`config.mk`:
```
export PLATFORM = asap7
export DESIGN_NAME = gate_vector_sequencer_flat
export DESIGN_NICKNAME = d
export VERILOG_FILES = /design/src/rtl/gate_seq_pkg.sv /design/src/rtl/gate_vector_sequencer_if.sv /design/src/rtl/gate_vector_sequencer.sv /design/src/flat_wrapper.sv
export SDC_FILE = /design/constraint.sdc
export NUM_CORES = 1
export LEC_CHECK = 0
export BUFFER_PORTS_ARGS = -buffer_cell BUFx2_ASAP7_75t_R
export CELL_PAD_IN_SITES_DETAIL_PLACEMENT = 1
export CELL_PAD_IN_SITES_GLOBAL_PLACEMENT = 1
export CORE_MARGIN = 0.5
export CORE_UTILIZATION = 42
export CORNER = BC
export DETAILED_ROUTE_END_ITERATION = 16
export GPL_TIMING_DRIVEN = 1
export PLACE_DENSITY_LB_ADDON = 0.1
export SLEW_MARGIN = 10
export SYNTH_ARGS = -nofsm -noshare
export SYNTH_HDL_FRONTEND = slang
export SYNTH_SLANG_ARGS = --single-unit
```
`constraint.sdc`:
```
# times in ps, capacitances in fF
create_clock -name clk -period 220 [get_ports clk]
set_clock_uncertainty 10 [all_clocks]
set_input_delay 22 -clock clk [delete_from_list [all_inputs] [get_ports clk]]
set_output_delay 22 -clock clk [all_outputs]
set_load 2 [all_outputs]
```
`src/rtl/gate_seq_pkg.sv`:
```
// Shared types and helpers for the gate vector sequencer.
//   op_e          : expected gate function selector
//   state_t/ST_*  : sequencer FSM encoding
//   gate_expected : reference truth table for one vector
package gate_seq_pkg;

  localparam int unsigned OP_W     = 2;
  localparam int unsigned VEC_W    = 2;
  localparam int unsigned SETTLE_W = 4;
  localparam int unsigned PASS_W   = 8;
  localparam int unsigned STATE_W  = 3;

  typedef enum logic [OP_W-1:0] {
    OP_OR  = 2'd0,
    OP_AND = 2'd1,
    OP_XOR = 2'd2,
    OP_NOR = 2'd3
  } op_e;

  typedef logic [STATE_W-1:0] state_t;

  localparam state_t ST_IDLE   = 3'd0;
  localparam state_t ST_DRIVE  = 3'd1;
  localparam state_t ST_SETTLE = 3'd2;
  localparam state_t ST_SAMPLE = 3'd3;
  localparam state_t ST_DONE   = 3'd4;

  // Expected gate output for inputs a,b under the selected function.
  function automatic logic gate_expected(op_e op, logic a, logic b);
    logic y;
    case (op)
      OP_OR:   y = a | b;
      OP_AND:  y = a & b;
      OP_XOR:  y = a ^ b;
      OP_NOR:  y = ~(a | b);
      default: y = 1'b0;
    endcase
    return y;
  endfunction

endpackage

```
`src/rtl/gate_vector_sequencer_if.sv`:
```
// Host/gate-side bundle of the gate vector sequencer.
//   start, op          : run request and expected function (host -> sequencer)
//   gate_a, gate_b     : vector driven onto the gate under test
//   gate_y             : gate output under test
//   busy, done, pass   : run status
//   err_count, first_fail_vec, first_fail_valid : run report
// master: host side (issues start, supplies gate_y); slave: sequencer.
interface gate_vector_sequencer_if #(
  parameter int unsigned ERR_W = 8
);
  logic             start;
  logic [1:0]       op;
  logic             gate_a;
  logic             gate_b;
  logic             gate_y;
  logic             busy;
  logic             done;
  logic             pass;
  logic [ERR_W-1:0] err_count;
  logic [1:0]       first_fail_vec;
  logic             first_fail_valid;

  modport master (
    output start, op, gate_y,
    input  gate_a, gate_b, busy, done, pass, err_count, first_fail_vec, first_fail_valid
  );

  modport slave (
    input  start, op, gate_y,
    output gate_a, gate_b, busy, done, pass, err_count, first_fail_vec, first_fail_valid
  );
endinterface

```
`src/rtl/gate_vector_sequencer.sv`:
```
// Sweeps all four {a,b} vectors onto an external 2-input gate, waits
// SETTLE_CYCLES, samples gate_y and checks it against the selected function.
// Ports:
//   clk   : rising-edge clock
//   rst_n : synchronous active-low reset
//   bus   : gate_vector_sequencer_if.slave (start/op in, gate drive, report out)
module gate_vector_sequencer
  import gate_seq_pkg::*;
#(
  parameter int unsigned SETTLE_CYCLES = 2,
  parameter int unsigned PASSES        = 1,
  parameter int unsigned ERR_W         = 8
) (
  input  logic                    clk,
  input  logic                    rst_n,
  gate_vector_sequencer_if.slave  bus
);

  localparam logic [ERR_W-1:0]    ERR_MAX     = {ERR_W{1'b1}};
  localparam logic [SETTLE_W-1:0] SETTLE_INIT = SETTLE_W'(SETTLE_CYCLES - 1);
  localparam logic [PASS_W-1:0]   LAST_PASS   = PASS_W'(PASSES - 1);
  localparam logic [VEC_W-1:0]    LAST_VEC    = 2'd3;

  state_t              state_q, state_d;
  op_e                 op_q, op_d;
  logic [VEC_W-1:0]    vec_q, vec_d;
  logic [PASS_W-1:0]   pass_idx_q, pass_idx_d;
  logic [SETTLE_W-1:0] settle_q, settle_d;
  logic                gate_a_q, gate_a_d;
  logic                gate_b_q, gate_b_d;
  logic                busy_q, busy_d;
  logic                done_q, done_d;
  logic                pass_q, pass_d;
  logic [ERR_W-1:0]    err_q, err_d;
  logic [1:0]          ffvec_q, ffvec_d;
  logic                ffvalid_q, ffvalid_d;

  logic                mismatch_c;
  logic [ERR_W-1:0]    err_inc_c;

  // 4-state compare so an X/Z gate output is flagged as a mismatch.
  assign mismatch_c = (bus.gate_y !== gate_expected(op_q, gate_a_q, gate_b_q));
  assign err_inc_c  = (err_q == ERR_MAX) ? err_q : err_q + ERR_W'(1);

  // Next-state and report logic.
  always_comb begin
    state_d    = state_q;
    op_d       = op_q;
    vec_d      = vec_q;
    pass_idx_d = pass_idx_q;
    settle_d   = settle_q;
    gate_a_d   = gate_a_q;
    gate_b_d   = gate_b_q;
    busy_d     = busy_q;
    done_d     = done_q;
    pass_d     = pass_q;
    err_d      = err_q;
    ffvec_d    = ffvec_q;
    ffvalid_d  = ffvalid_q;

    case (state_q)
      ST_IDLE, ST_DONE: begin
        if (bus.start) begin
          op_d       = op_e'(bus.op);
          err_d      = '0;
          ffvec_d    = '0;
          ffvalid_d  = 1'b0;
          done_d     = 1'b0;
          pass_d     = 1'b0;
          vec_d      = '0;
          pass_idx_d = '0;
          busy_d     = 1'b1;
          state_d    = ST_DRIVE;
        end
      end
      ST_DRIVE: begin
        gate_a_d = vec_q[1];
        gate_b_d = vec_q[0];
        settle_d = SETTLE_INIT;
        state_d  = ST_SETTLE;
      end
      ST_SETTLE: begin
        // Entered at SETTLE_CYCLES-1, so residency is exactly SETTLE_CYCLES.
        if (settle_q == '0) begin
          state_d = ST_SAMPLE;
        end else begin
          settle_d = settle_q - SETTLE_W'(1);
        end
      end
      ST_SAMPLE: begin
        if (mismatch_c) begin
          err_d = err_inc_c;
          if (!ffvalid_q) begin
            ffvec_d   = {gate_a_q, gate_b_q};
            ffvalid_d = 1'b1;
          end
        end
        if (vec_q != LAST_VEC) begin
          vec_d   = vec_q + VEC_W'(1);
          state_d = ST_DRIVE;
        end else if (pass_idx_q != LAST_PASS) begin
          vec_d      = '0;
          pass_idx_d = pass_idx_q + PASS_W'(1);
          state_d    = ST_DRIVE;
        end else begin
          busy_d  = 1'b0;
          done_d  = 1'b1;
          pass_d  = (err_d == '0);
          state_d = ST_DONE;
        end
      end
      default: begin
        state_d = ST_IDLE;
      end
    endcase
  end

  // State and output registers.
  always_ff @(posedge clk) begin
    if (!rst_n) begin
      state_q    <= ST_IDLE;
      op_q       <= OP_OR;
      vec_q      <= '0;
      pass_idx_q <= '0;
      settle_q   <= '0;
      gate_a_q   <= 1'b0;
      gate_b_q   <= 1'b0;
      busy_q     <= 1'b0;
      done_q     <= 1'b0;
      pass_q     <= 1'b0;
      err_q      <= '0;
      ffvec_q    <= '0;
      ffvalid_q  <= 1'b0;
    end else begin
      state_q    <= state_d;
      op_q       <= op_d;
      vec_q      <= vec_d;
      pass_idx_q <= pass_idx_d;
      settle_q   <= settle_d;
      gate_a_q   <= gate_a_d;
      gate_b_q   <= gate_b_d;
      busy_q     <= busy_d;
      done_q     <= done_d;
      pass_q     <= pass_d;
      err_q      <= err_d;
      ffvec_q    <= ffvec_d;
      ffvalid_q  <= ffvalid_d;
    end
  end

  assign bus.gate_a           = gate_a_q;
  assign bus.gate_b           = gate_b_q;
  assign bus.busy             = busy_q;
  assign bus.done             = done_q;
  assign bus.pass             = pass_q;
  assign bus.err_count        = err_q;
  assign bus.first_fail_vec   = ffvec_q;
  assign bus.first_fail_valid = ffvalid_q;

endmodule
```
`src/flat_wrapper.sv`:
```
// flat-port wrapper written by rule: the top's interface ports become plain ports
module gate_vector_sequencer_flat import gate_seq_pkg::*;
#(
  parameter int unsigned SETTLE_CYCLES = 2,
  parameter int unsigned PASSES        = 1,
  parameter int unsigned ERR_W         = 8
)
  (clk, rst_n, bus_start, bus_op, bus_gate_y, bus_gate_a, bus_gate_b, bus_busy, bus_done, bus_pass, bus_err_count, bus_first_fail_vec, bus_first_fail_valid);
  gate_vector_sequencer_if #(.ERR_W(ERR_W)) bus_i ();
  input  logic clk;
  input  logic rst_n;
  input wire logic [$bits(bus_i.start)-1:0] bus_start;
  input wire logic [$bits(bus_i.op)-1:0] bus_op;
  input wire logic [$bits(bus_i.gate_y)-1:0] bus_gate_y;
  output wire logic [$bits(bus_i.gate_a)-1:0] bus_gate_a;
  output wire logic [$bits(bus_i.gate_b)-1:0] bus_gate_b;
  output wire logic [$bits(bus_i.busy)-1:0] bus_busy;
  output wire logic [$bits(bus_i.done)-1:0] bus_done;
  output wire logic [$bits(bus_i.pass)-1:0] bus_pass;
  output wire logic [$bits(bus_i.err_count)-1:0] bus_err_count;
  output wire logic [$bits(bus_i.first_fail_vec)-1:0] bus_first_fail_vec;
  output wire logic [$bits(bus_i.first_fail_valid)-1:0] bus_first_fail_valid;
  assign bus_i.start = bus_start;
  assign bus_i.op = bus_op;
  assign bus_i.gate_y = bus_gate_y;
  assign bus_gate_a = bus_i.gate_a;
  assign bus_gate_b = bus_i.gate_b;
  assign bus_busy = bus_i.busy;
  assign bus_done = bus_i.done;
  assign bus_pass = bus_i.pass;
  assign bus_err_count = bus_i.err_count;
  assign bus_first_fail_vec = bus_i.first_fail_vec;
  assign bus_first_fail_valid = bus_i.first_fail_valid;
  gate_vector_sequencer #(.SETTLE_CYCLES(SETTLE_CYCLES), .PASSES(PASSES), .ERR_W(ERR_W)) u_core (.clk(clk), .rst_n(rst_n), .bus(bus_i));
endmodule
```
Word level (Yosys, flattened, before mapping)
Index checks and enable logic that the tools add are counted.
{"block": "classes", "addsub": 4, "eq_ne": 19, "n_mux": 36, "bitwise": 4, "reduce_logical": 17}
{"op": "8-bit two-way mux", "n": 6}
{"op": "8-bit one-hot mux with 2 select lines", "n": 2}
{"op": "8-bit by 1-bit adder with 8-bit output (second input constant)", "n": 2}
{"op": "3-bit two-way mux", "n": 4}
{"op": "2-bit inequality test (second input constant)", "n": 6}
{"op": "3-bit one-hot mux with 4 select lines", "n": 1}
{"op": "4-bit AND reduction", "n": 3}
{"op": "2-bit two-way mux", "n": 5}
{"op": "1-bit two-way mux", "n": 9}
{"op": "8-bit equality test (second input constant)", "n": 1}
{"op": "8-bit zero test", "n": 1}
{"op": "1-bit one-hot mux with 2 select lines", "n": 4}
{"op": "2-bit one-hot mux with 2 select lines", "n": 2}
{"op": "4-bit one-hot mux with 2 select lines", "n": 1}
{"op": "2-bit AND reduction", "n": 4}
{"op": "8-bit nonzero test", "n": 1}
{"op": "3-bit by 2-bit equality test with 1-bit output (second input constant)", "n": 2}
{"op": "2-bit by 1-bit inequality test with 1-bit output (second input constant)", "n": 3}
{"op": "3-bit AND reduction", "n": 2}
{"op": "2-bit equality test (second input constant)", "n": 2}
{"op": "4-bit zero test", "n": 1}
{"op": "4-bit two-way mux", "n": 1}
{"op": "1-bit one-hot mux with 4 select lines", "n": 1}
{"op": "2-bit nonzero test", "n": 2}
{"op": "other kinds (14)", "n": 14}
{"block": "totals", "ff_bits": 35, "word_cells": 93}

Longest topological paths before layout
{"block": "depth", "ltp_word": 10, "depth_mapped": 9, "depth_no_buf": 8}

Worst setup path after synthesis
Ideal clock, no wire load.
{"block": "synth_timing", "kind": "reg-to-reg", "startpoint": "register u_core.state_q[0]", "endpoint": "register u_core.pass_idx_q[7]", "setup_time_ps": 14.9, "arrival_time_ps": 224.6, "slack_ps": -29.5, "stages_incl_launch_ff": 10, "path_buffers": 1, "period_less_slack_ps": 249.5, "cell_sequence": "DFFHQNx1 > INVx1 > AND3x1 > BUFx6f > AO21x2 > NAND2x1 > OR4x1 > OR3x1 > XOR2x2 > AND2x4"}
{"block": "synth_between", "elab_chain_cells": 4, "elab_cells_between_ends": 10}
{"item": "from (decl)", "line": "gate_vector_sequencer.sv:24", "source": "state_t state_q, state_d;"}
{"item": "from (signal assigned)", "line": "gate_vector_sequencer.sv:135", "source": "state_q <= state_d;"}
{"item": "3-bit equality test or 3-bit zero test (tied branches)", "line": "gate_vector_sequencer.sv:61", "source": "case (state_q)"}
{"item": "2-bit OR reduction", "line": "gate_vector_sequencer.sv:61"}
{"item": "2-bit inequality test (no source line) or 2-bit nonzero test (tied branches)"}
{"item": "4-bit AND reduction (no source line)"}
{"item": "to (signal assigned)", "line": "gate_vector_sequencer.sv:138", "source": "pass_idx_q <= pass_idx_d;"}
{"item": "to (decl)", "line": "gate_vector_sequencer.sv:27", "source": "logic [PASS_W-1:0] pass_idx_q, pass_idx_d;"}
Parallel ways exist; a longest one is shown, timed or not.
A chain may end at the register's enable or synchronous reset.

Worst setup path after layout
{"block": "layout_timing", "startpoint": "register u_core.gate_a_q, in the netlist u_core.bus.gate_a", "endpoint": "register u_core.pass_q, in the netlist u_core.bus.pass"}
{"block": "layout_between", "elab_chain_cells": 10, "elab_cells_between_ends": 12}
{"item": "from (decl)", "line": "gate_vector_sequencer.sv:29", "source": "logic gate_a_q, gate_a_d;"}
{"item": "from (signal assigned)", "line": "gate_vector_sequencer.sv:140", "source": "gate_a_q <= gate_a_d;"}
{"item": "1-bit OR", "line": "gate_seq_pkg.sv:32, gate_seq_pkg.sv:35"}
{"item": "1-bit inverter", "line": "gate_seq_pkg.sv:35", "source": "OP_NOR: y = ~(a | b);"}
{"item": "1-bit one-hot mux with 4 select lines (*)", "line": "gate_seq_pkg.sv:31", "source": "case (op)"}
{"item": "1-bit !== test (*)", "line": "gate_vector_sequencer.sv:42", "source": "assign mismatch_c = (bus.gate_y !== gate_expected(op_q, gate_a_q, gate_b_q));"}
{"item": "8-bit two-way mux (*)", "line": "gate_vector_sequencer.sv:91", "source": "if (mismatch_c) begin"}
{"item": "8-bit two-way mux (*)", "line": "gate_vector_sequencer.sv:61"}
{"item": "8-bit zero test (*)", "line": "gate_vector_sequencer.sv:108", "source": "pass_d = (err_d == '0);"}
{"item": "1-bit two-way mux (*)", "line": "gate_vector_sequencer.sv:101", "source": "end else if (pass_idx_q != LAST_PASS) begin"}
{"item": "1-bit two-way mux (*)", "line": "gate_vector_sequencer.sv:98", "source": "if (vec_q != LAST_VEC) begin"}
{"item": "1-bit one-hot mux with 2 select lines (*)", "line": "gate_vector_sequencer.sv:61"}
{"item": "to (signal assigned)", "line": "gate_vector_sequencer.sv:144", "source": "pass_q <= pass_d;"}
{"item": "to (decl)", "line": "gate_vector_sequencer.sv:33", "source": "logic pass_q, pass_d;"}
Mark *: on every way between the ends. The rest lies on a longest branch, timed or not. The select of a mux whose other input is x is not followed.

==> impl_metrics.toml <==
[sta]
worst_slew_pin_slew_ps = 58.6
finalCritPeriodShare = 1.06
hold_violations = 0
finalSetupViolCount = 3
period_minus_slack_ps = 233
holdWs_ps = 3.52
slew_viol_final = 0
max_freq_ghz = 4.29
relSlewSlack = 0.817
setup_ws_ps = -13.1
rsz0062_at_grt = "yes"

[setup_path]
end_kind = "flip-flop"
cp.required_ps = 239
reg2reg_depth = 9
cp_max_fo = 7
critPathCapture = "u_core.bus.pass"
crit_start = "u_core.bus.gate_a"
cp.arrival_ps = 252
regToRegSetupSlack_ps = -13
critical_path_class = "reg2reg"
r2r_start = "u_core.bus.gate_a"
start_kind = "flip-flop"
rr_endpoint = "u_core.bus.pass"

[logic_synthesis]
syn-num-nets = 233
synth-compound-area-share = 0.187
synth_cell_type_count = 31
synth_xor_area_frac = 0.0407
synth_fa_ha_area_frac = 0
ys_ff_latch = 35
synth-simple-area-share = 0.317
synth_comb_area_leader = "simple AND/OR/NAND/NOR gates"
synth.avg_cell_area_um2 = 0.122
ys_seq_area_frac = 0.370
synth-warning-count = 1
postSynthCellCount = 227
netlist_area_um2 = 27.6

[die]
die_w_um = 9.11
die-area_um2 = 83.0
die_y_um = 9.11
pin_count = 22
fp.coreArea_um2 = 63.0
start_util = 0.438
num_rows = 29

[clock_tree]
h-tree-depth = 2
cts_inserted_buffers = 5
cts.sinks = 35
cts-root-buf = "BUFx2"
clockBufferDepth = 2
cts_resized = 0
postCtsSetupBuffers = 0
path_clk_slew_ps = 25
clk_latency_ps = 38
cts_tree = "done"

[detailed_routing]
firstDrtPassIters = 3
vias = 2047
wl_m3_um = 259
final_antenna_net_count = 0
wl_m2_um = 224
route.m4.wl_um = 21
via_per_inst = 5.88
routedWlPerCell_um = 1.48
wirelength_um = 516
drt_iter0_drc = 38
drc = 0

[run]
drv_cap = 0

[finish]
drive_gt1_frac = 0.459
final_common_cell = "BUFx3"
fin_cells = 348
antenna_cells = 0
nNetsFinal = 295
area_growth_pct = 25.3
final_cell_mix = "42 x BUFx3, 35 x DFFHQNx1, 31 x BUFx2"

[placement]
io_buffer_count = 21
dp_cells = 336
gp_congestion = 0.545
dp_hpwl_um = 409

[global_routing]
first_global_vias = 2097
grt_first_pass_wirelength_um = 880
grt-ovfl-total = 0
grt_usage = 0.0853
grt_max_degree = 19

[power_and_ir_drop]
p_per_area_nw_per_um2 = 16100
p_leak_nw = 24.6
irDropWorstVdd_uv = 4420

[run_status]
violations = "setup timing"
outcome = "finished, violations left"

[worst_hold_path]
min_path_type = "in2reg"
worstHoldStart = "bus_op[1]"
[where the power goes]
part,leakage (nW),switching (mW),internal [mW]
logic,18.4,0.0743,0.0772
clock network,0.435,0.0834,0.0582
registers,5.74,0.00820,0.255
[synthesized netlist by cell type, drive strengths merged]
master | n | area, um2
AND2 | 13 | 1.20
OA22 | 1 | 0.146
XOR2 | 6 | 0.962
AO22 | 1 | 0.131
AND4 | 2 | 0.204
OR4 | 7 | 0.714
AO32 | 2 | 0.233
OA21 | 15 | 1.53
NAND2 | 18 | 1.57
BUF | 12 | 0.991
OR5 | 1 | 0.117
AOI21 | 8 | 0.933
XNOR2 | 1 | 0.160
INV | 30 | 1.36
AND3 | 17 | 1.49
OA211 | 9 | 1.05
AND5 | 2 | 0.233
NOR2 | 13 | 1.14
AO21 | 5 | 0.452
OAI21 | 6 | 0.700
OR2 | 7 | 0.612
NOR3 | 1 | 0.160
DFFHQN | 35 | 10.2
OR3 | 15 | 1.33
[through the flow]
| step | cell area (um2) | setup slack (ps) | setup TNS, ps | power [mW] | util |
|---|---|---|---|---|---|
| floorplan | 27.8 | -23.5 | -52.5 | 0.384 | - |
| global placement | 33.6 | -11.3 | -20.1 | 0.422 | 0.534 |
| detailed placement | 33.6 | -14.2 | -27.1 | 0.423 | 0.534 |
| CTS | 34.6 | -13.9 | -19.3 | 0.561 | 0.549 |
| global route | 34.6 | -18.9 | -41.1 | 0.573 | 0.549 |
| finish | 34.6 | -13.1 | -19.3 | 0.556 | 0.549 |
[state kept, by name (all words and copies together), names as in the netlist]
register and flops:
u_core.op_q 2, u_core.settle_q 4, u_core.bus.gate_a 1, u_core.bus.err_count 8
u_core.vec_q 2, u_core.bus.gate_b 1, u_core.bus.first_fail_valid 1, u_core.bus.first_fail_vec 2
u_core.pass_idx_q 8, u_core.state_q 3, u_core.bus.pass 1, u_core.bus.done 1
u_core.bus.busy 1
[critical path, stage by stage (launching register included)]
cell and delay [ps]:
DFFHQNx1 46, INVx3 10, BUFx3 14, NAND2x1 6
AO32x1 22, XOR2x2 33, NOR3x1 13, OR4x1 27
OR5x1 33, AOI21x1 9
[layer usage]
metal  global-route usage  vias to the layer above  part of all wire
M7                      0                        -                 0
M6                      0                        0                 0
M5                 0.0193                        0             0.019
M4                 0.0216                       17             0.041
M3                  0.175                       53              0.50
M2                  0.196                     1093              0.43
M1                      -                      884                 -
[final cells by class]
class | instances | area (um2)
multi-input cells | 150 | 15.2
flip-flops and latches | 35 | 10.2
inverters | 30 | 1.36
well taps | 58 | 1.69
clock buffers | 8 | 0.671
repair buffers | 67 | 5.50
fillers | 509 | 28.4
[logic make-up (layout without fill, tap and decap cells)]
kind of cell    after synthesis  after routing
compound gates               47             47
xor+xnor                      7              7
buf+inv                      42            105
flops                        35             35
simple gates                 96             96
[worst min path at each step]
stage | end | slack [ps] | cells after the start
after floorplan | u_core.state_q[2] | 20 | 2
after global routing | u_core.op_q[1] | 1 | 3
after global placement | u_core.settle_q[3] | 33 | 2
after CTS | u_core.op_q[1] | 3 | 3
after detailed placement | u_core.settle_q[3] | 34 | 2
final | u_core.op_q[1] | 4 | 3
[timing repair]
item	CTS	global route
endpoints found under the setup margin	3	7
hold endpoints to repair	5	0
hold buffers	4	0
pin swaps	2	3
Note: power is estimated with default switching activity, not from simulation.
